--- config.mk ---
export PLATFORM = ihp-sg13g2
export DESIGN_NAME = misty_arbiter
export DESIGN_NICKNAME = d
export VERILOG_FILES = /design/src/rtl/misty_arbiter.sv
export SDC_FILE = /design/constraint.sdc
export NUM_CORES = 1
export LEC_CHECK = 0
export BUFFER_PORTS_ARGS = -buffer_cell sg13g2_buf_2
export CAP_MARGIN = 20
export CELL_PAD_IN_SITES_DETAIL_PLACEMENT = 0
export CELL_PAD_IN_SITES_GLOBAL_PLACEMENT = 2
export CORE_MARGIN = 22
export CORE_UTILIZATION = 31
export CTS_BUF_LIST = sg13g2_buf_8
export DETAILED_ROUTE_END_ITERATION = 8
export GPL_TIMING_DRIVEN = 0
export PLACE_DENSITY = 0.93
export SETUP_SLACK_MARGIN = 0.1
export SLEW_MARGIN = 20
export SYNTH_ARGS = -nofsm -noshare
export SYNTH_HDL_FRONTEND = slang
export SYNTH_SLANG_ARGS = --single-unit
--- constraint.sdc ---
create_clock -name clk -period 1.2 [get_ports clk]
set_input_delay 0.06 -clock clk [delete_from_list [all_inputs] [get_ports clk]]
set_output_delay 0.06 -clock clk [all_outputs]
set_load 0.005 [all_outputs]
--- src/rtl/misty_arbiter.sv ---
// Two-requester round-robin arbiter in front of one shared MISTY core.
// Optional WAIT watchdog enabled by defining MISTY_ARB_WATCHDOG_EN.
module misty_arbiter #(
  parameter int TIMEOUT_CYCLES = 1023
) (
  input  logic         clk,
  input  logic         rst,
  input  logic [1:0]   req_valid_i,
  output logic [1:0]   req_ready_o,
  input  logic         req0_enc_i,
  input  logic         req1_enc_i,
  input  logic [63:0]  req0_text_i,
  input  logic [63:0]  req1_text_i,
  input  logic [255:0] req0_key_i,
  input  logic [255:0] req1_key_i,
  output logic         core_valid_o,
  input  logic         core_ready_i,
  output logic         core_enc_o,
  output logic [63:0]  core_text_o,
  output logic [255:0] core_key_o,
  output logic         core_stall_o,
  input  logic         core_valid_i,
  input  logic [63:0]  core_text_i,
  output logic [1:0]   resp_valid_o,
  input  logic [1:0]   resp_ready_i,
  output logic [63:0]  resp_text_o,
  output logic         resp_err_o
);

  typedef enum logic [1:0] {IDLE, ISSUE, WAIT, HOLD} state_t;

  state_t         state_q, state_d;
  logic           ptr_q, ptr_d;
  logic           owner_q, owner_d;
  logic           enc_q, enc_d;
  logic [63:0]    text_q, text_d;
  logic [255:0]   key_q, key_d;
  logic [63:0]    result_q, result_d;
  logic           grant_id;
  logic           wd_expired;

`ifdef MISTY_ARB_WATCHDOG_EN
  localparam int CW = (TIMEOUT_CYCLES < 2) ? 1 : $clog2(TIMEOUT_CYCLES + 1);
  logic [CW-1:0]  wd_cnt_q, wd_cnt_d;
  logic           err_q, err_d;

  // Counter holds the number of WAIT cycles already elapsed, so the limit is
  // reached at the end of the cycle where it equals TIMEOUT_CYCLES-1.
  assign wd_expired = (wd_cnt_q == CW'(TIMEOUT_CYCLES - 1));
`else
  assign wd_expired = 1'b0;
`endif

  // Pointer only matters when both requesters compete.
  assign grant_id = (req_valid_i == 2'b11) ? ptr_q : req_valid_i[1];

  always_comb begin
    state_d  = state_q;
    ptr_d    = ptr_q;
    owner_d  = owner_q;
    enc_d    = enc_q;
    text_d   = text_q;
    key_d    = key_q;
    result_d = result_q;
`ifdef MISTY_ARB_WATCHDOG_EN
    wd_cnt_d = wd_cnt_q;
    err_d    = err_q;
`endif
    case (state_q)
      IDLE: begin
        if (|req_valid_i) begin
          owner_d = grant_id;
          enc_d   = grant_id ? req1_enc_i  : req0_enc_i;
          text_d  = grant_id ? req1_text_i : req0_text_i;
          key_d   = grant_id ? req1_key_i  : req0_key_i;
          state_d = ISSUE;
        end
      end
      ISSUE: begin
        if (core_ready_i) begin
          state_d = WAIT;
`ifdef MISTY_ARB_WATCHDOG_EN
          wd_cnt_d = '0;
`endif
        end
      end
      WAIT: begin
        if (core_valid_i) begin
          result_d = core_text_i;
          state_d  = HOLD;
        end else if (wd_expired) begin
          result_d = '0;
          state_d  = HOLD;
`ifdef MISTY_ARB_WATCHDOG_EN
          err_d    = 1'b1;
`endif
        end else begin
`ifdef MISTY_ARB_WATCHDOG_EN
          wd_cnt_d = wd_cnt_q + CW'(1);
`endif
        end
      end
      HOLD: begin
        if (resp_ready_i[owner_q]) begin
          state_d = IDLE;
          ptr_d   = ~owner_q;
`ifdef MISTY_ARB_WATCHDOG_EN
          err_d   = 1'b0;
`endif
        end
      end
      default: state_d = IDLE;
    endcase
  end

  always_ff @(posedge clk) begin
    if (rst) begin
      state_q  <= IDLE;
      ptr_q    <= 1'b0;
      owner_q  <= 1'b0;
      enc_q    <= 1'b0;
      text_q   <= '0;
      key_q    <= '0;
      result_q <= '0;
`ifdef MISTY_ARB_WATCHDOG_EN
      wd_cnt_q <= '0;
      err_q    <= 1'b0;
`endif
    end else begin
      state_q  <= state_d;
      ptr_q    <= ptr_d;
      owner_q  <= owner_d;
      enc_q    <= enc_d;
      text_q   <= text_d;
      key_q    <= key_d;
      result_q <= result_d;
`ifdef MISTY_ARB_WATCHDOG_EN
      wd_cnt_q <= wd_cnt_d;
      err_q    <= err_d;
`endif
    end
  end

  // Outputs are forced low while rst is high, even before the first edge.
  assign req_ready_o  = (!rst && state_q == IDLE && |req_valid_i) ?
                        (grant_id ? 2'b10 : 2'b01) : 2'b00;
  assign core_valid_o = !rst && (state_q == ISSUE);
  assign core_enc_o   = !rst && enc_q;
  assign core_text_o  = rst ? '0 : text_q;
  assign core_key_o   = rst ? '0 : key_q;
  assign core_stall_o = !rst && (state_q == HOLD);
  assign resp_valid_o = (!rst && state_q == HOLD) ? (owner_q ? 2'b10 : 2'b01) : 2'b00;
  assign resp_text_o  = rst ? '0 : result_q;
`ifdef MISTY_ARB_WATCHDOG_EN
  assign resp_err_o   = !rst && err_q;
`else
  assign resp_err_o   = 1'b0;
`endif

endmodule
======== Word level (Yosys, flattened, before mapping) ========
Cells that the tools add are included.
storage, ports and cells
  bits in registers ....................... 389
  input port bits ......................... 714
  output and inout bits ................... 392
  logic and storage cells ................. 48
cells by class
  order comparisons ....................... 1
  eq/ne operators ......................... 8
  muxes and demuxes ....................... 19
  bitwise operators ....................... 1
  reductions and logical operators ........ 12
operator list
  operator              number
  $mux W256             2
  $mux W64              4
  $mux W2               8
  $pmux W2 S4           1
  $eq A2 B2 Y1 const B  3
  $ne A2 B2 Y1 const B  3
  $reduce_and A2 Y1     3
  $logic_and A1 B1 Y1   5
  $mux W1               4
  $reduce_and A4 Y1     1
  $eq A2 B1 Y1 const B  1
  $logic_not A2 Y1      1
  $lt A1 B2 Y1 const B  1
  $ne A2 B1 Y1 const B  1
  $reduce_or A2 Y1      1
  $logic_not A1 Y1      1
  $not A1 Y1            1

======== Longest topological paths before layout ========
  depth after elaboration ................. 4
  gate-level depth with buffers ........... 8
  gate-level depth less buffers ........... 3

======== Least setup slack after synthesis ========
OpenSTA, ideal clock, no wires.
  path kind ............................... reg2reg
  start ................................... register state_q[1]
  end ..................................... register key_q[206]
  setup time .............................. 0.122 ns
  arrival ................................. 0.869 ns
  required time ........................... 1.078 ns
  setup slack ............................. 0.209 ns
  cell stages (with the launch flop) ...... 9
  path buffers ............................ 5
  period minus slack after synthesis ...... 0.991 ns
  cell sequence ........................... dfrbpq_1 buf_8 nor3_2 buf_8 buf_16 buf_16 buf_16 nand4_1 nand3_1
between the ends
  word-level cells in the longest chain between the ends .. 2
ends and longest elaborated chain
  what                                line  text
  start, declared                     32    state_t state_q, state_d;
  start signal, assigned              130   state_q <= state_d;
  $logic_not A2 Y1                    69    case (state_q)
  $reduce_and A2 Y1 (no source line)  -
  end signal, assigned                135   key_q <= key_d;
  end, declared                       37    logic [255:0] key_q, key_d;
Every way passes these cells.
A chain may end at the register's enable or synchronous reset.

======== Worst setup path in the final report ========
  start ................................... register state_q[0]
  end ..................................... register owner_q
between the ends
  word-level cells in the longest chain between the ends .. 2
ends and longest elaborated chain
  what                                line  text
  $logic_not A2 Y1                    69
  $reduce_and A2 Y1 (no source line)  -
  end signal, assigned                132   owner_q <= owner_d;
  end, declared                       34    logic owner_q, owner_d;
Every way passes these cells.

==> results.cfg <==
[cells_and_area]
final_util_pct = 55.2
fin_nets = 5951
drive_gt1_share_pct = 30.8
nFillCells = 7223
final_area_um2 = 74500
syn_to_final_growth_pct = 76.9
finalNonFillerCells = 5246

[routing]
drtIter0Drc = 2351
wirelength_um = 206000
ant_nets = 0
wl_per_cell_um = 39.3
dr_total_vias = 32072
drc = 0
vias_per_cell = 6.11
firstDrtPassIters = 5

[setup_path]
timing.rr.end = owner_q
reg2regPathDepth = 16
cp_slowest_cell = dfrbpq_1
worstPathMaxFanout = 3
crit_top_cell = buf_1
timing.rr.start = state_q[0]
rrSetupSlack_ns = -0.33
setup.worst_path.class = register to register
cp_cell_sequence = buf_8, nor3_2, buf_8, buf_16, buf_16, buf_16, buf_16, buf_16, and3_1, buf_1, buf_1, buf_1, buf_1, buf_1, buf_1, nand2b_1
crit_arrival_ns = 1.77
critPathRequiredTime_ns = 1.43
end_kind = register
critPathLaunch = state_q[0]
crit_path_end = owner_q
startpoint_type = register
slowest_delay_ns = 0.18

[yosys]
ys_top_cells_by_area = dfrbpq_1, nand4_1, nor2b_1, o21ai_1, nand3_1
synth-seq-cells = 389
seq_area_frac_synth_pct = 45.3
synthCells = 2571
ys_types = 24
synth_area_um2 = 42100
yosys_warnings = 1
synth_top_area_share_pct = 45.3
synth.avg_cell_area_um2 = 16.4
synthFlopType = dfrbpq_1
synth_top_area_cell = dfrbpq_1

[placed_design]
place_area_um2 = 57300
dp_cells = 4393
place_hpwl_um = 161000
numPortBuffers = 1101
gp_congestion = 0.682

[clock_network]
path_clk_slew_ns = 0.04
clock_sinks = 389
htree_levels = 3
cts_tree = done
cts-buffers-inserted = 59
clock_latency_ns = 0.35
ctsRootBufferMaster = buf_8
ctsLongestPathBuffers = 3

[die]
tap_cells = 0
start_util_pct = 31.2
die_w_um = 413
ios = 1106
placementRows = 97
die-area_um2 = 170000
die_height_um = 413
core-area_um2 = 135000

[status]
violations = negative setup slack
status = finished, violations left

[timing]
setup_slack_ns = -0.335
rsz0062_at_grt = yes
hold_viol_final = 0
setup_violations = 408
fin_crit_sh_pct = 128
max-slew-margin-rel_pct = 86.6
drv_fanout = 0
fmax_mhz = 651
maxSlewViolCount = 0
clock_skew_ns = 0.0133
max_slew.worst_pin.slew_ns = 0.336
timing.hold.ws_ns = 0.100
min_period_ns = 1.53

[grt]
antenna_found_initial = 3
grt_pass1_wl_um = 281000
grt_pass1_vias = 31759
grt_overflow = 0
track_usage_pct = 15.0
grt_max_degree = 11

[power]
p_per_area_nw_per_um2 = 492
total_power_mw = 36.6
power_leakage_nw = 4530
max-vdd-ir-drop_mv = 10.3

[job]
max-cap-violations = 0

[worst_hold_path]
hp-class = primary input to register
## power breakdown
group	switching, mW	internal, mW
Combinational	4.22	5.28
Clock	3.86	4.12
Sequential	0.162	19.0
## what timing repair did
item,in CTS,in global routing
resized for setup,264,145
setup buffers,44,25
hold endpoints to repair,388,0
hold buffers,712,0
pin swaps,248,97
endpoints found under the setup margin,638,607
## state kept, by name (all words and copies together), names as in the netlist
signal,count
state_q,2
text_q,64
owner_q,1
result_q,64
enc_q,1
ptr_q,1
key_q,256
## cell usage after synthesis (all sizes together), types with 3 or more instances
cell type,count
dfrbpq,389
inv,4
buf,351
nand4,642
o21ai,324
nor3,5
nor2b,451
a21oi,3
and3,3
nand3,321
mux2,66
## placed cells by master (no fill, tap or decap), types with 2 or more instances in the layout
master / count
tiehi: 389
nand3_1: 321
nor2b_1: 449
buf_1: 314
nand2_2: 2
o21ai_1: 324
buf_4: 105
dlygate4sd3_1: 712
dfrbpq_1: 388
nand4_1: 642
mux2_1: 66
nor2_1: 2
buf_8: 167
buf_16: 74
and3_1: 3
or2_1: 2
nand2b_1: 2
nor3_1: 3
buf_2: 1263
nor2b_2: 2
a21oi_1: 3
inv_1: 4
nor3_2: 2
## worst min path at each step
stage	endpoint	start	slack, ns	depth (start not counted)
global placement	key_q[82]	req0_key_i[82]	0.26	3
CTS	text_q[12]	rst	0.06	5
floorplan	state_q[1]	core_ready_i	0.19	2
detailed placement	key_q[220]	req0_key_i[220]	0.26	3
global route	text_q[11]	rst	0.07	5
finish	text_q[12]	rst	0.10	5
## metal layers
layer	up-vias	GRT usage (%)	routed length, µm
Metal5	-	0.0437	483
Metal1	14832	-	-
Metal3	1857	24.4	92500
Metal2	15335	35.4	98500
Metal4	48	1.35	14700
## kinds of logic after synthesis
family                 synth area share [%]
DFF                                    45.3
AOI/OAI and AO/OA                      7.08
buffers and inverters                  11.2
and+or+nand+nor                        33.6
muxes                                  2.84
other                                0.0345
## metrics by stage
stage | TNS (ns) | setup slack [ns]
finish | -65.26 | -0.335
global route | -106.28 | -0.447
CTS | -76.26 | -0.379
detailed placement | -326.83 | -1.40
global placement | -0.326 | -0.123
floorplan | 0 | 0.209
## critical path: cells and delay by family, from the launching register on
family	cells	cell delay (ns)
buffers and inverters	13	0.90
AND/OR/NAND/NOR	3	0.32
flip-flops	1	0.18
## final cells by class
type | instances | area, µm² | share of cell area [%]
clock buffers | 67 | 1580 | 2.12
multi-input cells | 1825 | 18400 | 24.7
tie cells | 390 | 2830 | 3.80
clock inverters | 2 | 16.3 | 0.0219
flip-flops and latches | 389 | 19100 | 25.6
inverters | 4 | 23.6 | 0.0317
diodes | 1 | 5.44 | 0.00731
repair buffers | 2217 | 27400 | 36.8
plain buffers | 351 | 5220 | 7.01
Power figures use the tool's default switching activity.
